This run uses the ASAP7 PDK with modified .lib files. The gates' delay, capacitance and power values were changed, so the results differ from those of the original ASAP7. The other PDK files (.lef, .gds, wire RC) are unchanged.

### src/rtl/watchdog_supervisor.sv
// Supervises a watchdog's sticky alerts: raises irq, re-arms the watchdog, escalates to a timed system reset.
// Optional macro WATCHDOG_SUPERVISOR_TIMEOUT_EN: escalate when irq_ack does not arrive within ack_timeout cycles.
module watchdog_supervisor #(
   parameter int alert_threshold     = 3,
   parameter int rearm_cycles        = 4,
   parameter int system_reset_cycles = 16,
   parameter int ack_timeout         = 64
) (
   input  logic       clock,
   input  logic       reset,
   input  logic       enable,
   input  logic       alert_value_changed,
   input  logic       alert_value_unchanged,
   input  logic       irq_ack,
   input  logic       count_clear,
   output logic       watchdog_reset,
   output logic       irq,
   output logic [1:0] alert_cause,
   output logic [7:0] alert_count,
   output logic       system_reset
);

   typedef enum logic [2:0] {IDLE, REARM, ARMED, IRQ_WAIT, ESCALATE} state_t;

   // One shared cycle counter times REARM, ESCALATE and (when enabled) the ack wait.
   localparam int MAX_AB  = (rearm_cycles > system_reset_cycles) ? rearm_cycles : system_reset_cycles;
   localparam int MAX_CYC = (MAX_AB > ack_timeout) ? MAX_AB : ack_timeout;
   localparam int CNT_W   = $clog2(MAX_CYC) + 1;

   state_t           state, state_nxt;
   logic [CNT_W-1:0] cnt, cnt_nxt;
   logic [7:0]       count_nxt, count_base, count_inc;
   logic [1:0]       cause_nxt;
   logic             alert;

   always_comb begin
      alert      = alert_value_changed | alert_value_unchanged;
      count_base = count_clear ? 8'd0 : alert_count;
      count_inc  = (count_base == 8'hFF) ? 8'hFF : count_base + 8'd1;
      state_nxt  = state;
      cnt_nxt    = cnt;
      count_nxt  = (state == ESCALATE) ? alert_count : count_base;
      cause_nxt  = alert_cause;
      case (state)
         IDLE: begin
            if (enable) begin
               state_nxt = REARM;
               cnt_nxt   = '0;
            end
         end
         REARM: begin
            if (!enable)
               state_nxt = IDLE;
            else if (cnt == CNT_W'(rearm_cycles - 1))
               state_nxt = ARMED;
            else
               cnt_nxt = cnt + CNT_W'(1);
         end
         ARMED: begin
            if (!enable) begin
               state_nxt = IDLE;
            end else if (alert) begin
               cause_nxt = {alert_value_unchanged, alert_value_changed};
               count_nxt = count_inc;
               cnt_nxt   = '0;
               state_nxt = (int'(count_inc) >= alert_threshold) ? ESCALATE : IRQ_WAIT;
            end
         end
         IRQ_WAIT: begin
            if (!enable) begin
               state_nxt = IDLE;
            end else if (irq_ack) begin
               state_nxt = REARM;
               cnt_nxt   = '0;
            end
`ifdef WATCHDOG_SUPERVISOR_TIMEOUT_EN
            else if (cnt == CNT_W'(ack_timeout - 1)) begin
               state_nxt = ESCALATE;
               cnt_nxt   = '0;
            end else begin
               cnt_nxt = cnt + CNT_W'(1);
            end
`endif
         end
         ESCALATE: begin
            // Runs to completion regardless of enable; the exit target honours it.
            if (cnt == CNT_W'(system_reset_cycles - 1)) begin
               count_nxt = 8'd0;
               cnt_nxt   = '0;
               state_nxt = enable ? REARM : IDLE;
            end else begin
               cnt_nxt = cnt + CNT_W'(1);
            end
         end
         default: state_nxt = IDLE;
      endcase
   end

   always_ff @(posedge clock or negedge reset) begin
      if (!reset) begin
         state          <= IDLE;
         cnt            <= '0;
         alert_count    <= 8'd0;
         alert_cause    <= 2'b00;
         watchdog_reset <= 1'b1;
         irq            <= 1'b0;
         system_reset   <= 1'b0;
      end else begin
         state          <= state_nxt;
         cnt            <= cnt_nxt;
         alert_count    <= count_nxt;
         alert_cause    <= cause_nxt;
         watchdog_reset <= (state_nxt == IDLE) || (state_nxt == REARM);
         irq            <= (state_nxt == IRQ_WAIT);
         system_reset   <= (state_nxt == ESCALATE);
      end
   end

endmodule

### config.mk
export PLATFORM = asap7
export DESIGN_NAME = watchdog_supervisor
export DESIGN_NICKNAME = d
export VERILOG_FILES = /design/src/rtl/watchdog_supervisor.sv
export SDC_FILE = /design/constraint.sdc
export NUM_CORES = 1
export LEC_CHECK = 0
export BC_NLDM_LIB_FILES = /design/modified/asap7sc7p5t_AO_RVT_FF_nldm_211120.lib /design/modified/asap7sc7p5t_INVBUF_RVT_FF_nldm_220122.lib /design/modified/asap7sc7p5t_OA_RVT_FF_nldm_211120.lib /design/modified/asap7sc7p5t_SIMPLE_RVT_FF_nldm_211120.lib /design/modified/asap7sc7p5t_SEQ_RVT_FF_nldm_220123.lib
export BUFFER_PORTS_ARGS = -buffer_cell BUFx2_ASAP7_75t_R
export CORE_UTILIZATION = 45
export CORNER = BC
export DETAILED_ROUTE_END_ITERATION = 8
export GPL_TIMING_DRIVEN = 0
export PLACE_DENSITY = 0.65
export SETUP_SLACK_MARGIN = 30.0
export SYNTH_ARGS = -nofsm -noshare
export SYNTH_HDL_FRONTEND = slang
export SYNTH_SLANG_ARGS = --single-unit
### constraint.sdc
# times in ps, capacitances in fF
create_clock -name clock -period 270 [get_ports clock]
set_clock_uncertainty 15 [all_clocks]
set_input_delay 27 -clock clock [delete_from_list [all_inputs] [get_ports clock]]
set_output_delay 27 -clock clock [all_outputs]
set_load 2 [all_outputs]
### asap7_excerpts/config.mk
# Excerpt of asap7/config.mk
# A value set with ?= is a default, which the design's own settings replace.
export DONT_USE_CELLS          = *x1p*_ASAP7* *xp*_ASAP7*
export DONT_USE_CELLS          += SDF* ICG*
export MIN_ROUTING_LAYER       ?= M2
export MIN_CLK_ROUTING_LAYER   ?= M4
export MAX_ROUTING_LAYER       ?= M7
### asap7_excerpts/tech.lef
# Excerpt of asap7/lef/asap7_tech_1x_201209.lef
LAYER M1
  TYPE ROUTING ;
  DIRECTION VERTICAL ;
  PITCH 0.036 ;
  WIDTH 0.018 ;
END M1
LAYER M2
  TYPE ROUTING ;
  DIRECTION HORIZONTAL ;
  WIDTH 0.018 ;
  PITCH 0.045 0.036 ;
END M2
LAYER M3
  TYPE ROUTING ;
  DIRECTION VERTICAL ;
  PITCH 0.036 ;
  WIDTH 0.018 ;
END M3
LAYER M4
  TYPE ROUTING ;
  DIRECTION HORIZONTAL ;
  PITCH 0.048 ;
  WIDTH 0.024 ;
END M4
LAYER M5
  TYPE ROUTING ;
  DIRECTION VERTICAL ;
  PITCH 0.048 ;
  WIDTH 0.024 ;
END M5
LAYER M6
  TYPE ROUTING ;
  DIRECTION HORIZONTAL ;
  PITCH 0.064 ;
  WIDTH 0.032 ;
END M6
LAYER M7
  TYPE ROUTING ;
  DIRECTION VERTICAL ;
  PITCH 0.064 ;
  WIDTH 0.032 ;
  TYPE ROUTING ;
  DIRECTION VERTICAL ;
END M7
# Excerpt of asap7/lef/asap7sc7p5t_28_R_1x_220121a.lef
SITE asap7sc7p5t
  CLASS CORE ;
  SIZE 0.054 BY 0.270 ;
END asap7sc7p5t
### asap7_excerpts/setRC.tcl
# Excerpt of asap7/setRC.tcl
# Resistance in kohm and capacitance in fF, per um of wire. Final timing uses extracted values instead.
set_layer_rc -layer M2 -resistance 4.62311E-02 -capacitance 1.84542E-01
set_layer_rc -layer M3 -resistance 3.63251E-02 -capacitance 1.53955E-01
set_layer_rc -layer M4 -resistance 2.03083E-02 -capacitance 1.89434E-01
set_layer_rc -layer M5 -resistance 1.93005E-02 -capacitance 1.71593E-01
set_layer_rc -layer M6 -resistance 1.18619E-02 -capacitance 1.76146E-01
set_layer_rc -layer M7 -resistance 1.25311E-02 -capacitance 1.47030E-01
set_wire_rc -signal -resistance 3.23151E-02 -capacitance 1.73323E-01
set_wire_rc -clock -resistance 5.13971E-02 -capacitance 1.44549E-01
### asap7_excerpts/modified/cells.lib
/* Modified .lib (not the original ASAP7 values) */
/* Excerpt of the modified library that the flow read. Cells: for some kinds of gate, the type with
   the most total area after synthesis of the first run. Some cells of the worst setup path after
   synthesis of the first run are included. Delay tables are given for some arcs of that path, cut
   to the rows and columns near its slews and loads. Of an arc's conditions, only those that set its
   delay on the path are kept. Further tables are examples, with their first few index points only.
   All files have the units and conditions of the first. Everything else is left out. */
/* /design/modified/asap7sc7p5t_AO_RVT_FF_nldm_211120.lib (modified) */
library (asap7sc7p5t_AO_RVT_FF_nldm_211120) {
  delay_model : table_lookup;
  capacitive_load_unit (1,ff);
  leakage_power_unit : "1pW";
  time_unit : "1ps";
  voltage_unit : "1V";
  nom_voltage : 0.77;
  lu_table_template (delay_template_7x7_x1) {
    variable_1 : input_net_transition;
    variable_2 : total_output_net_capacitance;
  }
  cell (AO32x1_ASAP7_75t_R) {
    area : 0.11664;
    leakage_power () {
      value : 115.9;
    }
    pin (Y) {
      direction : output;
      function : "(A1 * A2 * A3) + (B1 * B2)";
      timing () {
        related_pin : "A1";
        timing_sense : positive_unate;
        timing_type : combinational;
        cell_rise (delay_template_7x7_x1) {
          index_1 ("5, 10, 20");
          index_2 ("0.72, 1.44, 2.88");
          values ( \
            "13.6589, 15.8387, 19.552", \
            "14.7618, 16.9368, 20.6565", \
            "16.9791, 19.1504, 22.876" \
          );
        }
      }
    }
    pin (A1) {
      direction : input;
      capacitance : 0.689357;
      rise_capacitance : 0.683281;
      fall_capacitance : 0.689357;
    }
    pin (A2) {
      direction : input;
      capacitance : 0.582474;
      rise_capacitance : 0.582474;
      fall_capacitance : 0.578321;
    }
    pin (A3) {
      direction : input;
      capacitance : 0.641636;
      rise_capacitance : 0.641636;
      fall_capacitance : 0.637152;
    }
    pin (B1) {
      direction : input;
      capacitance : 0.602527;
      rise_capacitance : 0.601597;
      fall_capacitance : 0.602527;
    }
    pin (B2) {
      direction : input;
      capacitance : 0.54943;
      rise_capacitance : 0.54943;
      fall_capacitance : 0.543064;
    }
  }
}
/* /design/modified/asap7sc7p5t_INVBUF_RVT_FF_nldm_220122.lib (modified) */
library (asap7sc7p5t_INVBUF_RVT_FF_nldm_211120) {
  lu_table_template (delay_template_7x7_x1) {
    variable_1 : input_net_transition;
    variable_2 : total_output_net_capacitance;
  }
  power_lut_template (power_template_7x7_x1) {
    variable_1 : input_transition_time;
    variable_2 : total_output_net_capacitance;
  }
  cell (BUFx6f_ASAP7_75t_R) {
    area : 0.1458;
    leakage_power () {
      value : 467.065;
    }
    pin (Y) {
      direction : output;
      function : "A";
      timing () {
        related_pin : "A";
        timing_sense : positive_unate;
        timing_type : combinational;
        cell_fall (delay_template_7x7_x1) {
          index_1 ("20, 40");
          index_2 ("5.76, 11.52");
          values ( \
            "17.723, 20.3791", \
            "22.1382, 24.9175" \
          );
        }
      }
    }
    pin (A) {
      direction : input;
      capacitance : 1.47981;
      rise_capacitance : 1.47981;
      fall_capacitance : 1.47588;
    }
  }
  cell (INVx1_ASAP7_75t_R) {
    area : 0.04374;
    leakage_power () {
      value : 32.6162;
    }
    pin (Y) {
      direction : output;
      function : "!A";
      timing () {
        related_pin : "A";
        timing_sense : negative_unate;
        timing_type : combinational;
        cell_rise (delay_template_7x7_x1) {
          index_1 ("5, 10");
          index_2 ("0.72, 1.44, 2.88");
          values ( \
            "6.94988, 9.59248, 14.7671", \
            "8.92764, 11.8428, 16.9941" \
          );
        }
      }
      internal_power () {
        related_pin : "A";
        rise_power (power_template_7x7_x1) {
          index_1 ("5, 10");
          index_2 ("0.72, 1.44, 2.88");
          values ( \
            "0.0936684, 0.0964698, 0.0987684", \
            "0.0901866, 0.0918726, 0.093579" \
          );
        }
      }
    }
    pin (A) {
      direction : input;
      capacitance : 0.765762;
      rise_capacitance : 0.765719;
      fall_capacitance : 0.765762;
    }
  }
}
/* /design/modified/asap7sc7p5t_OA_RVT_FF_nldm_211120.lib (modified) */
library (asap7sc7p5t_OA_RVT_FF_nldm_211120) {
  lu_table_template (delay_template_7x7_x1) {
    variable_1 : input_net_transition;
    variable_2 : total_output_net_capacitance;
  }
  power_lut_template (power_template_7x7_x1) {
    variable_1 : input_transition_time;
    variable_2 : total_output_net_capacitance;
  }
  cell (OA21x2_ASAP7_75t_R) {
    area : 0.10206;
    leakage_power () {
      value : 179.957;
    }
    pin (Y) {
      direction : output;
      function : "(A1 * B) + (A2 * B)";
      timing () {
        related_pin : "B";
        timing_sense : positive_unate;
        timing_type : combinational;
        when : "(A1 * !A2)";
        cell_rise (delay_template_7x7_x1) {
          index_1 ("10, 20, 40, 80");
          index_2 ("1.44, 2.88");
          values ( \
            "16.9673, 19.4911", \
            "18.7423, 21.2625", \
            "21.4959, 24.0818", \
            "25.4589, 28.097" \
          );
        }
      }
      internal_power () {
        related_pin : "B";
        when : "(!A1 * A2)";
        rise_power (power_template_7x7_x1) {
          index_1 ("5, 10");
          index_2 ("1.44, 2.88, 5.76");
          values ( \
            "0.159192, 0.166559, 0.174768", \
            "0.154866, 0.161744, 0.17039" \
          );
        }
      }
    }
    pin (A1) {
      direction : input;
      capacitance : 0.810048;
      rise_capacitance : 0.799257;
      fall_capacitance : 0.810048;
    }
    pin (A2) {
      direction : input;
      capacitance : 0.849522;
      rise_capacitance : 0.849522;
      fall_capacitance : 0.849432;
    }
    pin (B) {
      direction : input;
      capacitance : 0.833581;
      rise_capacitance : 0.833581;
      fall_capacitance : 0.82432;
    }
  }
}
/* /design/modified/asap7sc7p5t_SIMPLE_RVT_FF_nldm_211120.lib (modified) */
library (asap7sc7p5t_SIMPLE_RVT_FF_nldm_250407) {
  lu_table_template (delay_template_7x7) {
    variable_1 : input_net_transition;
    variable_2 : total_output_net_capacitance;
  }
  cell (AND2x4_ASAP7_75t_R) {
    area : 0.1458;
    pin (Y) {
      direction : output;
      function : "(A * B)";
      timing () {
        related_pin : "A";
        timing_sense : positive_unate;
        timing_type : combinational;
        cell_fall (delay_template_7x7) {
          index_1 ("20, 40");
          index_2 ("2.88, 5.76");
          values ( \
            "20.8156, 23.2238", \
            "26.3359, 28.8544" \
          );
        }
      }
    }
    pin (A) {
      direction : input;
      capacitance : 1.3878;
      rise_capacitance : 1.3878;
      fall_capacitance : 1.35999;
    }
    pin (B) {
      direction : input;
      capacitance : 1.33738;
      rise_capacitance : 1.33501;
      fall_capacitance : 1.33738;
    }
  }
  cell (AND3x1_ASAP7_75t_R) {
    area : 0.08748;
    cell_leakage_power : 87.0511;
    leakage_power () {
      value : 87.0511;
    }
    pin (Y) {
      direction : output;
      function : "(A * B * C)";
    }
    pin (A) {
      direction : input;
      capacitance : 0.803586;
      rise_capacitance : 0.802479;
      fall_capacitance : 0.803586;
    }
    pin (B) {
      direction : input;
      capacitance : 0.75331;
      rise_capacitance : 0.75331;
      fall_capacitance : 0.739569;
    }
    pin (C) {
      direction : input;
      capacitance : 0.793863;
      rise_capacitance : 0.793863;
      fall_capacitance : 0.779178;
    }
  }
  cell (NAND2x1_ASAP7_75t_R) {
    area : 0.08748;
    cell_leakage_power : 113.916;
    leakage_power () {
      value : 113.916;
    }
    pin (Y) {
      direction : output;
      function : "(!A) + (!B)";
      timing () {
        related_pin : "A";
        timing_sense : negative_unate;
        timing_type : combinational;
        cell_rise (delay_template_7x7) {
          index_1 ("5, 10, 20");
          index_2 ("0.72, 1.44, 2.88");
          values ( \
            "6.4366, 8.09848, 11.3289", \
            "7.797, 9.46881, 12.7212", \
            "10.2043, 12.1934, 15.5741" \
          );
        }
      }
    }
    pin (A) {
      direction : input;
      capacitance : 1.11135;
      rise_capacitance : 1.11135;
      fall_capacitance : 1.07667;
    }
    pin (B) {
      direction : input;
      capacitance : 1.11297;
      rise_capacitance : 1.11131;
      fall_capacitance : 1.11297;
    }
  }
  cell (NOR2x1_ASAP7_75t_R) {
    area : 0.08748;
    cell_leakage_power : 49.5427;
    leakage_power () {
      value : 49.5427;
    }
    pin (Y) {
      direction : output;
      function : "(!A * !B)";
      timing () {
        related_pin : "A";
        timing_sense : negative_unate;
        timing_type : combinational;
        cell_rise (delay_template_7x7) {
          index_1 ("5, 10");
          index_2 ("0.72, 1.44");
          values ( \
            "6.24663, 7.9858", \
            "7.36866, 9.16334" \
          );
        }
      }
    }
    pin (A) {
      direction : input;
      capacitance : 1.14391;
      rise_capacitance : 1.10539;
      fall_capacitance : 1.14391;
    }
    pin (B) {
      direction : input;
      capacitance : 1.1594;
      rise_capacitance : 1.1594;
      fall_capacitance : 1.15734;
    }
  }
  cell (OR3x1_ASAP7_75t_R) {
    area : 0.08748;
    cell_leakage_power : 66.9822;
    leakage_power () {
      value : 66.9822;
    }
    pin (Y) {
      direction : output;
      function : "(A) + (B) + (C)";
    }
    pin (A) {
      direction : input;
      capacitance : 0.660232;
      rise_capacitance : 0.660232;
      fall_capacitance : 0.658992;
    }
    pin (B) {
      direction : input;
      capacitance : 0.619319;
      rise_capacitance : 0.607475;
      fall_capacitance : 0.619319;
    }
    pin (C) {
      direction : input;
      capacitance : 0.652731;
      rise_capacitance : 0.639495;
      fall_capacitance : 0.652731;
    }
  }
  cell (OR4x1_ASAP7_75t_R) {
    area : 0.10206;
    pin (Y) {
      direction : output;
      function : "(A) + (B) + (C) + (D)";
      timing () {
        related_pin : "C";
        timing_sense : positive_unate;
        timing_type : combinational;
        cell_fall (delay_template_7x7) {
          index_1 ("5, 10, 20");
          index_2 ("1.44, 2.88");
          values ( \
            "24.2673, 28.3601", \
            "25.0329, 29.1304", \
            "26.5671, 30.6648" \
          );
        }
      }
    }
    pin (A) {
      direction : input;
      capacitance : 0.663499;
      rise_capacitance : 0.663499;
      fall_capacitance : 0.661934;
    }
    pin (B) {
      direction : input;
      capacitance : 0.619781;
      rise_capacitance : 0.608165;
      fall_capacitance : 0.619781;
    }
    pin (C) {
      direction : input;
      capacitance : 0.618457;
      rise_capacitance : 0.605663;
      fall_capacitance : 0.618457;
    }
    pin (D) {
      direction : input;
      capacitance : 0.636747;
      rise_capacitance : 0.622837;
      fall_capacitance : 0.636747;
    }
  }
  cell (TIEHIx1_ASAP7_75t_R) {
    area : 0.04374;
    cell_leakage_power : 1.46159;
    leakage_power () {
      value : 1.46159;
    }
    pin (H) {
      direction : output;
      function : "1";
    }
  }
  cell (XNOR2x2_ASAP7_75t_R) {
    area : 0.16038;
    cell_leakage_power : 259.333;
    leakage_power () {
      value : 259.333;
    }
    pin (Y) {
      direction : output;
      function : "(A * B) + (!A * !B)";
      timing () {
        related_pin : "A";
        timing_sense : non_unate;
        timing_type : combinational;
        cell_rise (delay_template_7x7) {
          index_1 ("5, 10");
          index_2 ("1.44, 2.88");
          values ( \
            "25.7118, 28.5233", \
            "27.1445, 29.9627" \
          );
        }
      }
    }
    pin (A) {
      direction : input;
      capacitance : 1.158;
      rise_capacitance : 1.15114;
      fall_capacitance : 1.158;
    }
    pin (B) {
      direction : input;
      capacitance : 1.08534;
      rise_capacitance : 1.08534;
      fall_capacitance : 0.982492;
    }
  }
}
/* /design/modified/asap7sc7p5t_SEQ_RVT_FF_nldm_220123.lib (modified) */
library (asap7sc7p5t_SEQ_RVT_FF_nldm_220123) {
  lu_table_template (delay_template_7x7) {
    variable_1 : input_net_transition;
    variable_2 : total_output_net_capacitance;
  }
  power_lut_template (passive_power_template_7x1) {
    variable_1 : input_transition_time;
  }
  cell (DFFASRHQNx1_ASAP7_75t_R) {
    area : 0.37908;
    leakage_power () {
      value : 202.111;
    }
    pin (QN) {
      direction : output;
      function : "IQN";
      timing () {
        related_pin : "CLK";
        timing_sense : non_unate;
        timing_type : rising_edge;
        cell_fall (delay_template_7x7) {
          index_1 ("5, 10, 20");
          index_2 ("1.44, 2.88, 5.76");
          values ( \
            "49.3377, 57.0431, 68.7957", \
            "51.213, 58.9193, 70.6684", \
            "54.6242, 62.3409, 74.0906" \
          );
        }
      }
    }
    pin (CLK) {
      direction : input;
      capacitance : 0.699381;
      rise_capacitance : 0.699381;
      fall_capacitance : 0.699112;
      internal_power () {
        when : "(!D * !RESETN * !SETN * !QN)";
        rise_power (passive_power_template_7x1) {
          index_1 ("5, 10");
          values ( \
            "0.21408, 0.210982" \
          );
        }
      }
    }
    pin (D) {
      direction : input;
      capacitance : 0.866566;
      rise_capacitance : 0.866566;
      fall_capacitance : 0.86251;
    }
    pin (RESETN) {
      direction : input;
      capacitance : 1.11604;
      rise_capacitance : 1.11604;
      fall_capacitance : 1.11242;
    }
    pin (SETN) {
      direction : input;
      capacitance : 1.6186;
      rise_capacitance : 1.61533;
      fall_capacitance : 1.6186;
    }
    ff (IQN,IQNN) {
      clear : "!SETN";
      clocked_on : "CLK";
      next_state : "!D";
      preset : "!RESETN";
    }
  }
}
(results with the modified .lib)
## After elaboration in Yosys (flattened, before gate mapping)

Cells that the tools add are included.

| word-level totals | value |
|---|---|
| register bits after elaboration | 23 |
| bits in latches | 0 |
| memory bits (writable) | 0 |
| ROM bits | 0 |
| word-level logic and storage cells | 61 |
| memories | 0 |

| operators by class | value |
|---|---|
| $add $sub $neg | 2 |
| multiply operators | 0 |
| divide/modulo/power cells | 0 |
| magnitude comparators | 1 |
| eq/ne operators | 17 |
| shifts and indexed selects | 0 |
| mux-type cells | 27 |
| bitwise logic cells | 1 |
| reductions and logical operators | 6 |

Operators with widths:

| operator | number |
|---|---|
| 7-bit 2-to-1 mux | 8 |
| 8-bit 2-to-1 mux | 6 |
| 7-bit case mux with 5 select lines | 1 |
| 3-bit 2-to-1 mux | 9 |
| 8-bit case mux with 2 select lines | 1 |
| 3-bit case mux with 5 select lines | 1 |
| 2-bit inequality test (second input constant) | 7 |
| 3-bit by 2-bit == test with 1-bit output (second input constant) | 3 |
| 8-bit by 1-bit adder with 8-bit output (second input constant) | 1 |
| 8-bit == test (second input constant) | 1 |
| 8-bit by 2-bit greater-or-equal comparator with 1-bit output (second input constant) | 1 |
| 8-bit AND reduction | 1 |
| 7-bit by 1-bit adder with 7-bit output (second input constant) | 1 |
| 7-bit by 2-bit == test with 1-bit output (second input constant) | 1 |
| 7-bit by 4-bit == test with 1-bit output (second input constant) | 1 |
| 3-bit by 1-bit == test with 1-bit output (second input constant) | 2 |
| 3-bit == test (second input constant) | 2 |
| 3-bit logical NOT | 2 |
| 5-bit nonzero test | 1 |
| 3-bit AND reduction | 1 |
| 1-bit logical OR | 1 |
| 1-bit 2-to-1 mux | 1 |
| 1-bit OR | 1 |

## Depth between registers and ports, before layout

Gate-level depths: netlist of the first run.

| depth | value |
|---|---|
| word-level depth | 10 |
| mapped depth | 7 |
| mapped depth without buffers | 5 |

## Worst setup path before layout of the first run

OpenSTA, ideal clock, no wires.

| timing path | value |
|---|---|
| path type | flip-flop to flip-flop |
| from | register alert_count[2] |
| to | register alert_count[2] |
| arrival time | 186.2 ps |
| data required time | 237.0 ps |
| slack | 50.8 ps |
| cell stages (with the launch flop) | 7 |
| path through | DFFASRHQNx1 > BUFx6f > OR4x1 > OR5x2 > AND2x4 > OAI22x1 > OA21x2 |

| on the way | value |
|---|---|
| word-level cells in the longest chain between the ends | 6 |
| elaborated cells on any way between the ends | 9 |
| those cells by class | 1 x add/sub; 1 x eq/ne; 7 x mux |

Ends and longest elaborated chain:

| element | RTL line | RTL |
|---|---|---|
| start: declaration | 19 | `output logic [7:0] alert_count,` |
| start signal: assignment | 111 | `alert_count <= count_nxt;` |
| 8-bit 2-to-1 mux | 38 | `count_base = count_clear ? 8'd0 : alert_count;` |
| 8-bit by 1-bit adder with 8-bit output or 8-bit == test (tied branches) | 39 | `count_inc = (count_base == 8'hFF) ? 8'hFF : count_base + 8'd1;` |
| 8-bit 2-to-1 mux | 39 |  |
| 8-bit 2-to-1 mux | 62 | `end else if (alert) begin` |
| 8-bit 2-to-1 mux | 60 | `if (!enable) begin` |
| 8-bit case mux with 2 select lines (*) | 44 | `case (state)` |
| via count_nxt[2] | 32 | `logic [7:0] count_nxt, count_base, count_inc;` |

Mark *: on every way through the listed nets, which the timed path passes. The rest lies on a longest branch.
A chain may end at the register's enable or synchronous reset.

## Final worst setup path of the first run

| timing path | value |
|---|---|
| from | register alert_count[2] |
| to | register alert_count[4] |

| on the way | value |
|---|---|
| word-level cells in the longest chain between the ends | 6 |
| elaborated cells on any way between the ends | 7 |
| those cells by class | 1 x add/sub; 1 x eq/ne; 5 x mux |

Ends and longest elaborated chain:

| element | RTL line |
|---|---|
| 8-bit 2-to-1 mux (*) | 38 |
| 8-bit by 1-bit adder with 8-bit output or 8-bit == test (tied branches) | 39 |
| 8-bit 2-to-1 mux (*) | 39 |
| 8-bit 2-to-1 mux (*) | 62 |
| 8-bit 2-to-1 mux (*) | 60 |
| 8-bit case mux with 2 select lines (*) | 44 |
| via count_nxt[4] | 32 |

Marks and branches as above.

## Cells and area after synthesis of the first run, for the excerpt's cell types

Instances and area:

| cell type | number | area of all instances (um2) |
|---|---|---|
| DFFASRHQNx1 | 22 | 8.340 |
| OA21x2 | 20 | 2.041 |
| INVx1 | 26 | 1.137 |
| AO32x1 | 9 | 1.050 |
| NOR2x1 | 12 | 1.050 |
| BUFx6f | 5 | 0.729 |
| OR3x1 | 8 | 0.700 |
| AND3x1 | 6 | 0.525 |
| OR4x1 | 5 | 0.510 |
| XNOR2x2 | 3 | 0.481 |
| NAND2x1 | 5 | 0.437 |
| AND2x4 | 1 | 0.146 |
| TIEHIx1 | 1 | 0.044 |
| types not in the excerpt (27) | 66 | 7.480 |
| all cells | 189 | 24.669 |

## Cell delays on the worst setup path before layout of the first run

OpenSTA, ideal clock, no wires.

| launch | value |
|---|---|
| path type | flip-flop to flip-flop |
| clock arrival at the launching flip-flop | 0.0 ps |

Arc by arc:

| cell type | pins | edge in and out | input slew (ps) | output load (fF) | arc delay (ps) |
|---|---|---|---|---|---|
| DFFASRHQNx1 | CLK->QN | rise->fall | 0.0 | 1.48 | 47.7 |
| BUFx6f | A->Y | fall->fall | 23.5 | 8.05 | 19.6 |
| OR4x1 | C->Y | fall->fall | 10.5 | 2.32 | 27.6 |
| OR5x2 | D->Y | fall->fall | 15.6 | 5.93 | 43.3 |
| AND2x4 | A->Y | fall->fall | 22.9 | 1.61 | 20.5 |
| OAI22x1 | B2->Y | fall->rise | 6.5 | 0.83 | 9.7 |
| OA21x2 | B->Y | rise->rise | 21.1 | 0.87 | 17.9 |

| at the end point | value |
|---|---|
| arrival time | 186.2 ps |
| data required time | 237.0 ps |
| slack | 50.8 ps |

(results with the modified .lib)
==> metrics.md, run 1 <==
| Metric | Value |
|---|---|
| Cell area after synthesis | `24.67 um2` |
| Resize count post-CTS | `0` |
| Reg2Reg Depth | `6` |
| P&R area growth vs syn | `20.81%` |
| Die ar. | `88.44 um2` |
| Status | `finished, final reports clean` |
| DP Worst Slack | `43.02 ps` |
| Main synth FF type | `DFFASRHQNx1` |
| Residual DRC count | `0` |
| Longest Clk Path Bufs | `2` |
| Type of the worst min-delay path | `primary input to asynchronous set/reset pin` |
| Vias in the first global route | `1751` |
| Max Cap Violations | `0` |
| Io pins | `20` |
| Final setup violation count | `0` |
| Filler cells | `roughly 320` |
| Critical Path Source | `alert_count[2]$_DFF_PN0_` |
| Worst setup path class | `register to register` |
| Chip Height | `9.404 um` |
| DRT iter0 DRCs | `37` |
| Die Wd | `9.404 um` |
| Site Rows | `27` |
| Final WS setup | `about 38 ps` |
| Leakage | `about 25 nW` |
| DR vias/cell | `6.515` |
| Post-Syn Area per Cell | `0.1305 um2` |
| Reg-to-Reg Start | `alert_count[2]$_DFF_PN0_` |
| Critical path peak fanout | `9` |
| Nets@finish | `254` |
| Startpoint Class | `register` |
| Slew HR | `71.77%` |
| Core ar. | `~54 um2` |
| Clock Root Buffer | `BUFx2` |
| Global-route wire length before repair | `787 um` |
| YS warnings | `1` |
| PD cells | `7401 nW/um2` |
| Crit path capture | `alert_count[4]$_DFF_PN0_` |
| Total track usage | `6.771%` |
| Commonest cells after routing, fill and taps aside | `BUFx2 (34), INVx1 (26), DFFASRHQNx1 (22), TIEHIx1 (22), OA21x2 (20)` |
| Latest clock arrival within the worst-skew pair | `38 ps` |
| TritonCTS Sinks | `22` |
| Commonest non-fill, non-tap cell in the layout | `BUFx2` |
| Register area share after synthesis | `33.81%` |
| Global placement routability congestion | `0.5180` |
| Drt first pass iters | `2` |
| Total Wirelength | `470 um` |
| Yosys cell types | `40` |
| H-tree Lvls | `1` |
| Worst path arrival time | `240 ps` |
| Ys async rst share | `100.0%` |
| DP Cell Count | `283` |
| Final min period | `~230 ps` |
| VDD IR max | `a little over 2 mV` |
| Port buffer count | `19` |
| Initial Utilization | `46.08%` |
| Post-DP HPWL | `between 300 and 400 um` |
| Max Freq | `4.310 GHz` |
| Reg2reg setup slack | `~38 ps` |
| Total grt overflow | `0` |
| CP required | `278 ps` |
| RSZ-0062 raised after global routing | `false` |
| Cell Count, Final, Fillers Out | `~300` |
| Tightest Pin Transition | `90.33 ps` |
| Syn Inst Count | `approximately 190` |
| CTS tree | `built` |
| Final hold violations | `0` |
| Worst r2r dst | `alert_count[4]$_DFF_PN0_` |
| Largest net degree at the start of global routing | `22` |
| Final TNS setup | `0 ps` |
| Post-DRT Antenna Nets | `0` |
| Post-DR wirelength/cell | `1.572 um` |
| Final core utilization | `55.66%` |
| Via count | `1948` |
| Share of layout cells above drive strength 1 | `38.78%` |
| Setup crit end kind | `register` |
| Total CTS buffers | `3` |
| Post-synthesis register bit count | `22` |
| Final Cycle Share | `between 80% and 90%` |
| Slew Limit Fails | `0` |
| Clock slew at reported path FFs | `around 34 ps` |
| Ant. Diodes | `0` |
==> per-layer routing <==
| metal | track usage (%) | share of wire [%] | up-vias | wire (um) |
|---|---|---|---|---|
| M1 | - | - | 754 | - |
| M2 | 15.53 | 40 | 1088 | 190 |
| M3 | 13.98 | 51 | 94 | 238 |
| M4 | 1.630 | 6.8 | 12 | 32 |
| M5 | 1.607 | 1.7 | 0 | 8 |
| M6 | 0 | 0 | 0 | 0 |
| M7 | 0 | 0 | - | 0 |
==> power breakdown <==
| part | internal [mW] | total (mW) | switching (mW) |
|---|---|---|---|
| logic | 0.0370 | 0.0950 | 0.0579 |
| clock network | 0.0134 | 0.0599 | 0.0465 |
| registers | 0.0577 | 0.0657 | 0.00800 |
| total | 0.108 | 0.221 | 0.112 |
==> stage by stage <==
stage	instance area (um2)	hold WS (ps)	power [mW]
global route	29.80	3.164	0.2311
detailed placement	28.55	24.33	0.1587
finish	29.80	1.597	0.2206
floorplan	25.59	-19.47	0.1401
CTS	29.57	2.789	0.2218
global placement	28.55	24.13	0.1582
==> logic make-up (layout without fill, tap and decap cells) <==
family / Yosys count / in the layout / synth area share, %
AND/OR/NAND/NOR: 63 / 63 / 25.77
AO/OA/AOI/OAI: 58 / 58 / 26.42
buffers and inverters: 40 / 75 / 10.58
flip-flops: 22 / 22 / 33.81
XOR/XNOR: 5 / 5 / 3.251
other: 1 / 22 / 0.1773
==> layout make-up <==
cell class | count | area [um2] | area share [%]
Multi-Input combinational cell | 126 | 13.68 | 45.89
Timing Repair Buffer | 32 | 2.420 | 8.121
Sequential cell | 22 | 8.340 | 27.98
Buffer | 11 | 1.268 | 4.256
Inverter | 29 | 1.341 | 4.501
Clock buffer | 3 | 0.2187 | 0.7339
Tie cell | 22 | 0.9623 | 3.229
Tap cell | 54 | 1.575 | 5.284
==> flip-flops by register name, indices dropped and copies added, names as in the netlist <==
register and cells:
alert_count 8, watchdog_reset 1, cnt 7, irq 1, alert_cause 2, state 3
==> worst max-delay path, stage by stage (launching register included) <==
cell and delay, ps:
DFFASRHQNx1 58, BUFx6f 20, OR4x1 29, OR5x2 44, NAND2x2 16, OA21x2 18
OA21x2 15
==> worst min-delay path by stage <==
stage          cells past startpoint                  endpoint   from
2_1_floorplan                      0  watchdog_reset$_DFF_PN1_  reset
3_3_place_gp                       1        cnt[2]$_DFFE_PN0P_  reset
3_5_place_dp                       1        cnt[2]$_DFFE_PN0P_  reset
4_1_cts                            5  watchdog_reset$_DFF_PN1_  reset
5_1_grt                            5  watchdog_reset$_DFF_PN1_  reset
6_report                           5  watchdog_reset$_DFF_PN1_  reset
==> synthesized netlist by cell type, types with 2 or more instances <==
library cell  number  area [um2]
INVx1             26       1.137
DFFASRHQNx1       22       8.340
OA21x2            20       2.041
NOR2x1            12       1.050
AO21x1            10      0.8748
AO32x1             9       1.050
OR3x1              8      0.6998
AND3x1             6      0.5249
AND2x2             5      0.4374
BUFx6f             5      0.7290
NAND2x1            5      0.4374
OR2x2              5      0.4374
OR4x1              5      0.5103
AOI21x1            4      0.4666
BUFx3              4      0.3499
OAI22x1            4      0.5832
AND4x1             3      0.3062
NOR3x1             3      0.4811
OA211x2            3      0.3499
OAI21x1            3      0.3499
XNOR2x2            3      0.4811
AO221x1            2      0.2916
INVx3              2      0.1458
NAND3x1            2      0.3208
OR5x1              2      0.2333
XOR2x2             2      0.3208
==> what timing repair did <==
item,CTS,global route
hold endpoints to repair,26,0
setup buffers,0,2
setup endpoints to repair,0,1
hold buffers,11,0
(Power assumes the default switching activity.)
==> run 2, diff against run 1 <==
--- a/config.mk
+++ b/config.mk
@@ -10,7 +10,6 @@
 export CORE_UTILIZATION = 45
 export CORNER = BC
 export DETAILED_ROUTE_END_ITERATION = 8
-export GPL_TIMING_DRIVEN = 0
 export PLACE_DENSITY = 0.65
 export SETUP_SLACK_MARGIN = 30.0
 export SYNTH_ARGS = -nofsm -noshare
==> constraint.sdc (replaced) <==
# times in ps, capacitances in fF
create_clock -name clock -period 270 [get_ports clock]
set_clock_uncertainty 15 [all_clocks]
set_input_delay 54 -clock clock [delete_from_list [all_inputs] [get_ports clock]]
set_output_delay 54 -clock clock [all_outputs]
set_load 2 [all_outputs]
(results with the modified .lib)
==> run 2 against run 1 <==
  * Combinational power is 8.1% lower
  * Utilization decreased by 2.1 points
  * Sequential share of layout area increased by 1.1 points
  * Fmax decreased by 1.1%
  * Routed wire length rose by 2.1%
  * Sequential cell count unchanged
  * Non-clock buffer count shrank 11
  * Worst setup slack worse by 2.5 ps
  * First-iteration DRC count rose by 19%
  * Critical endpoint is now alert_count[1]$_DFF_PN0_
  * Largest power group unchanged
==> metrics.md, run 2 (same netlist as run 1, synthesis figures left out) <==
| Metric | Value |
|---|---|
| CTS tree | `built` |
| Core ar. | `53.54 um2` |
| Resize count post-CTS | `0` |
| Total Wirelength | `~480 um` |
| Drt first pass iters | `3` |
| Io pins | `20` |
| Final WS setup | `35.53 ps` |
| Type of the worst min-delay path | `primary input to asynchronous set/reset pin` |
| Residual DRC count | `0` |
| Filler cells | `between 300 and 400` |
| Critical path peak fanout | `8` |
| CP top delay family | `compound AO/OA/AOI/OAI gates` |
| Setup crit end kind | `register` |
| Final setup violation count | `0` |
| Share of layout cells above drive strength 1 | `35.90%` |
| Port buffer count | `19` |
| Cell area after layout | `around 29 um2` |
| CP required | `278 ps` |
| Commonest cells after routing, fill and taps aside | `INVx1 (26), DFFASRHQNx1 (22), TIEHIx1 (22), BUFx2 (22), OA21x2 (20)` |
| Die Wd | `9.404 um` |
| Commonest non-fill, non-tap cell in the layout | `INVx1` |
| Post-DR wirelength/cell | `1.667 um` |
| Post-DP Area | `28.15 um2` |
| Final core utilization | `53.59%` |
| Status | `finished, final reports clean` |
| Initial Utilization | `46.08%` |
| Regs by FF count | `alert_count (8), cnt (7), state (3)` |
| Nets@finish | `243` |
| Final Cycle Share | `86.84%` |
| Final hold violations | `0` |
| DR vias/cell | `approximately 6.5` |
| Post-DRT Antenna Nets | `0` |
| Worst path slowest cell | `DFFASRHQNx1` |
| Final TNS setup | `0 ps` |
| Slew HR | `69.20%` |
| Post-DP HPWL | `355.2 um` |
| Total grt overflow | `0` |
| Worst path arrival time | `243 ps` |
| Site Rows | `27` |
| VDD IR max | `1.961 mV` |
| Slew Limit Fails | `0` |
| RSZ-0062 raised after global routing | `false` |
| P&R area growth vs syn | `16.31%` |
| Clock Root Buffer | `BUFx2` |
| DP Worst Slack | `43.67 ps` |
| Startpoint Class | `register` |
| Critical-path cell list | `BUFx3 -> AND4x2 -> OAI21x1 -> OAI22x1 -> OA21x2` |
| Global-route wire length before repair | `814 um` |
| Reg2reg setup slack | `around 36 ps` |
| Hold-fix buffers, CTS | `0` |
| Global placement routability congestion | `0.5218` |
| TritonCTS Sinks | `22` |
| Worst setup path class | `register to register` |
| Most flop-heavy register | `alert_count` |
| Clock slew at reported path FFs | `approximately 34 ps` |
| Max Freq | `4.265 GHz` |
| Die ar. | `88.44 um2` |
| Largest net degree at the start of global routing | `23` |
| M2 Resource Use GR | `16.99%` |
| Longest Clk Path Bufs | `2` |
| Crit path buffers/inverters | `1` |
| M3 Track Usage GR | `13.88%` |
| Total track usage | `7.076%` |
| Busiest grt layer | `M2` |
| Max reg flops | `8` |
| H-tree Lvls | `1` |
| Via count | `1877` |
| M4 layer usage reported by global route | `1.630%` |
| DRT iter0 DRCs | `44` |
| Largest stage delay, worst path | `roughly 66 ps` |
| Final min period | `234.5 ps` |
| Chip Height | `9.404 um` |
| Tightest Pin Transition | `98.57 ps` |
| Leakage | `around 23 nW` |
| PD cells | `7495 nW/um2` |
| Total CTS buffers | `3` |
| Vias in the first global route | `1751` |
| Ant. Diodes | `0` |
| Max Cap Violations | `0` |
| Latest clock arrival within the worst-skew pair | `38 ps` |
-- run 2: changes by cell type in the layout (fill, tap and decap cells not counted) --
cell    previous run  this run
BUFx4f             1         0
BUFx3              5        12
BUFx6f             6         1
BUFx2             34        22
-- run 2: worst reg2reg max path, stage by stage (launching register included) --
cell         delay (ps)
DFFASRHQNx1          66
BUFx3                24
AND4x2               41
OAI21x1              34
OAI22x1              21
OA21x2               18
-- run 2: metrics by stage --
step / hold slack, ps / power (mW) / instances
floorplan: 7.534 / 0.1401 / 210
global placement: 38.87 / 0.1558 / 282
detailed placement: 40.18 / 0.1559 / 282
CTS: 4.093 / 0.2167 / 287
global route: 0.7677 / 0.2245 / 288
finish: 2.295 / 0.2151 / 288
-- run 2: layout make-up --
class	count	area, um2	area share, %
Sequential cell	22	8.340	29.07
Tie cell	22	0.9623	3.354
Tap cell	54	1.575	5.488
Inverter	29	1.341	4.675
Multi-Input combinational cell	126	13.68	47.66
Timing Repair Buffer	32	2.581	8.994
Clock buffer	3	0.2187	0.7622
-- run 2: where the power goes --
| group | internal, mW | switching (mW) |
|---|---|---|
| Sequential | 0.0577 | 0.00987 |
| Clock | 0.0134 | 0.0468 |
| Combinational | 0.0326 | 0.0546 |
-- run 2: layer usage --
metal,vias up,wire (um)
M4,12,38
M1,732,-
M5,0,9
M7,-,0
M6,0,0
M3,89,235
M2,1044,196
-- run 2: timing repair --
item,in CTS,in global routing
endpoints found under the hold margin,0,0
endpoints found under the setup margin,1,1
setup buffers,2,1
-- run 2: final timing paths --
path / startpoint / endpoint / cells after the start
max in group asynchronous: reset / watchdog_reset$_DFF_PN1_ / 1
min in group clock: alert_value_unchanged / alert_cause[1]$_DFFE_PN0P_ / 2
max: state[2]$_DFF_PN0_ / alert_count[1]$_DFF_PN0_ / 5
min: reset / cnt[3]$_DFFE_PN0P_ / 1
max reg2reg: state[2]$_DFF_PN0_ / alert_count[1]$_DFF_PN0_ / 5
min reg2reg: cnt[3]$_DFFE_PN0P_ / cnt[3]$_DFFE_PN0P_ / 1
==> run 3, diff against run 2 <==
==> constraint.sdc (replaced) <==
# times in ps, capacitances in fF
create_clock -name clock -period 242 [get_ports clock]
set_clock_uncertainty 15 [all_clocks]
set_input_delay 48.4 -clock clock [delete_from_list [all_inputs] [get_ports clock]]
set_output_delay 48.4 -clock clock [all_outputs]
set_load 2 [all_outputs]
(results with the modified .lib)
==> run 3 against run 2 <==
  * Utilization is 8.2 points higher
  * Clock-buffer cell count did not move
  * Routed wire length is 14% higher
  * Fmax is 9.3% higher
  * Sequential share of layout area fell by 3.9 points
  * Critical path depth increased by 1
  * Power is 25% higher
  * Via count is 14% higher
  * Worst setup slack got worse by 8.1 ps
  * First-iteration DRC count shrank 14%
  * Non-clock buffer count is 39 higher
  * Critical endpoint is now alert_count[2]$_DFF_PN0_
==> metrics.md, run 3 (same netlist as run 1, synthesis figures left out) <==
| Metric | Value |
|---|---|
| Net Switching | `0.1372 mW` |
| Total grt overflow | `0` |
| Site Rows | `27` |
| Clock slew at reported path FFs | `~37 ps` |
| Comb power frac | `46.7%` |
| Io pins | `20` |
| Tightest Pin Transition | `51.88 ps` |
| Cell Count, Final, Fillers Out | `329` |
| Post-DR wirelength/cell | `1.660 um` |
| Share of layout cells above drive strength 1 | `between 40% and 50%` |
| DRT iter0 DRCs | `38` |
| Post-DRT Antenna Nets | `0` |
| Vias in the first global route | `around 1900` |
| Total Wirelength | `~550 um` |
| H-tree Lvls | `1` |
| Status | `finished, final reports clean` |
| Via count | `2144` |
| Total CTS buffers | `3` |
| Startpoint Class | `register` |
| Final TNS setup | `0 ps` |
| VDD IR max | `2.145 mV` |
| Design Power | `roughly 0.27 mW` |
| Ant. Diodes | `0` |
| RSZ-0062 raised after global routing | `true` |
| PD cells | `8150 nW/um2` |
| Longest Clk Path Bufs | `2` |
| Final hold violations | `0` |
| Residual DRC count | `0` |
| Critical path peak fanout | `4` |
| Die ar. | `88.44 um2` |
| Nets@finish | `283` |
| Port buffer count | `19` |
| Max reg flops | `8` |
| Post-DP HPWL | `370.1 um` |
| Commonest cells after routing, fill and taps aside | `BUFx3 (47), DFFASRHQNx1 (22), TIEHIx1 (22)` |
| Final Cycle Share | `88.68%` |
| Max Freq | `4.660 GHz` |
| P&R area growth vs syn | `34.16%` |
| Slew HR | `83.79%` |
| Setup crit end kind | `register` |
| Chip Height | `9.404 um` |
| Die Wd | `9.404 um` |
| Sw frac | `about half` |
| Worst path arrival time | `approximately 220 ps` |
| DR vias/cell | `6.517` |
| Commonest non-fill, non-tap cell in the layout | `BUFx3` |
| Clock Root Buffer | `BUFx2` |
| TritonCTS Sinks | `22` |
| Core ar. | `53.54 um2` |
| Final setup violation count | `0` |
| Latest clock arrival within the worst-skew pair | `39 ps` |
| Hold WS | `1.347 ps` |
| Final min period | `214.6 ps` |
| CP required | `251 ps` |
| Slew Limit Fails | `0` |
| Global-route wire length before repair | `between 800 and 900 um` |
| Worst setup path class | `register to register` |
| Total track usage | `7.912%` |
| Leakage | `33.81 nW` |
| CTS tree | `built` |
| Seq pwr share | `26.2%` |
| Initial Utilization | `46.08%` |
| Design internal power | `about 0.13 mW` |
| Type of the worst min-delay path | `primary input to asynchronous set/reset pin` |
| Drt first pass iters | `4` |
| Global placement routability congestion | `about 0.54` |
| Max Cap Violations | `0` |
| Regs by FF count | `alert_count (8), cnt (7), state (3)` |
| Share of total power in the clock network | `a little over a quarter` |
| Largest net degree at the start of global routing | `13` |
| DP Cell Count | `290` |
| Most flop-heavy register | `alert_count` |
-- run 3: cell count changes in the layout (fill, tap and decap cells not counted), sizes merged --
cell / change
AO32: +1
BUF: +39
INV: +1
-- run 3: per-stage QoR --
stage | utilization [%] | instance area, um2 | worst slack [ps]
after floorplan | - | 25.59 | 28.74
after global placement | 53.89 | 28.85 | 14.10
after detailed placement | 53.89 | 28.85 | 14.28
after CTS | 60.38 | 32.32 | 29.08
after global routing | 61.82 | 33.10 | 22.23
final | 61.82 | 33.10 | 27.39
-- run 3: timing repair --
item	4_1_cts	5_1_grt
endpoints found under the hold margin	10	0
gates cloned	1	0
hold buffers	3	0
setup buffers	25	6
pin swaps	7	11
resized for setup	10	15
endpoints found under the setup margin	27	27
-- run 3: power groups by stage --
stage	Combinational (mW)	Clock, mW	Sequential, mW
6_report	0.126	0.0732	0.0706
4_1_cts	0.119	0.0732	0.0705
2_1_floorplan	0.0819	0	0.0744
3_5_place_dp	0.0989	0	0.0775
5_1_grt	0.131	0.0775	0.0715
3_3_place_gp	0.0988	0	0.0774
-- run 3: routing by layer --
metal	GRT usage (%)	vias up	routed length (um)	share of wire (%)
M1	-	817	-	-
M2	17.33	1172	203	37
M3	16.89	134	285	52
M4	1.723	21	43	7.9
M5	2.240	0	14	2.6
M6	0	0	0	0
M7	0	-	0	0
-- run 3: cell type report --
class | count | area [um2]
repair buffers | 71 | 6.269
tie cells | 22 | 0.9623
multi-input cells | 127 | 14.16
well taps | 54 | 1.575
flip-flops and latches | 22 | 8.340
clock inverters | 1 | 0.05832
fillers | 331 | 20.44
clock buffers | 3 | 0.2187
inverters | 29 | 1.516
-- run 3: worst max-delay path, cell delays in order (launching register included) --
cell and delay [ps]:
DFFASRHQNx1 71, INVx3 14, AND4x2 36, OAI21x1 15, BUFx6f 17, OAI22x1 11
OA21x2 18
-- run 3: worst paths after layout --
kind	start	to	slack [ps]	depth (start not counted)
max in group asynchronous	reset	cnt[0]$_DFFE_PN0P_	171	4
min	reset	watchdog_reset$_DFF_PN1_	1	3
min reg2reg	cnt[3]$_DFFE_PN0P_	cnt[3]$_DFFE_PN0P_	38	1
min in group clock	alert_value_unchanged	alert_cause[1]$_DFFE_PN0P_	5	2
max reg2reg	state[1]$_DFF_PN0_	alert_count[2]$_DFF_PN0_	27	6
max	state[1]$_DFF_PN0_	alert_count[2]$_DFF_PN0_	27	6
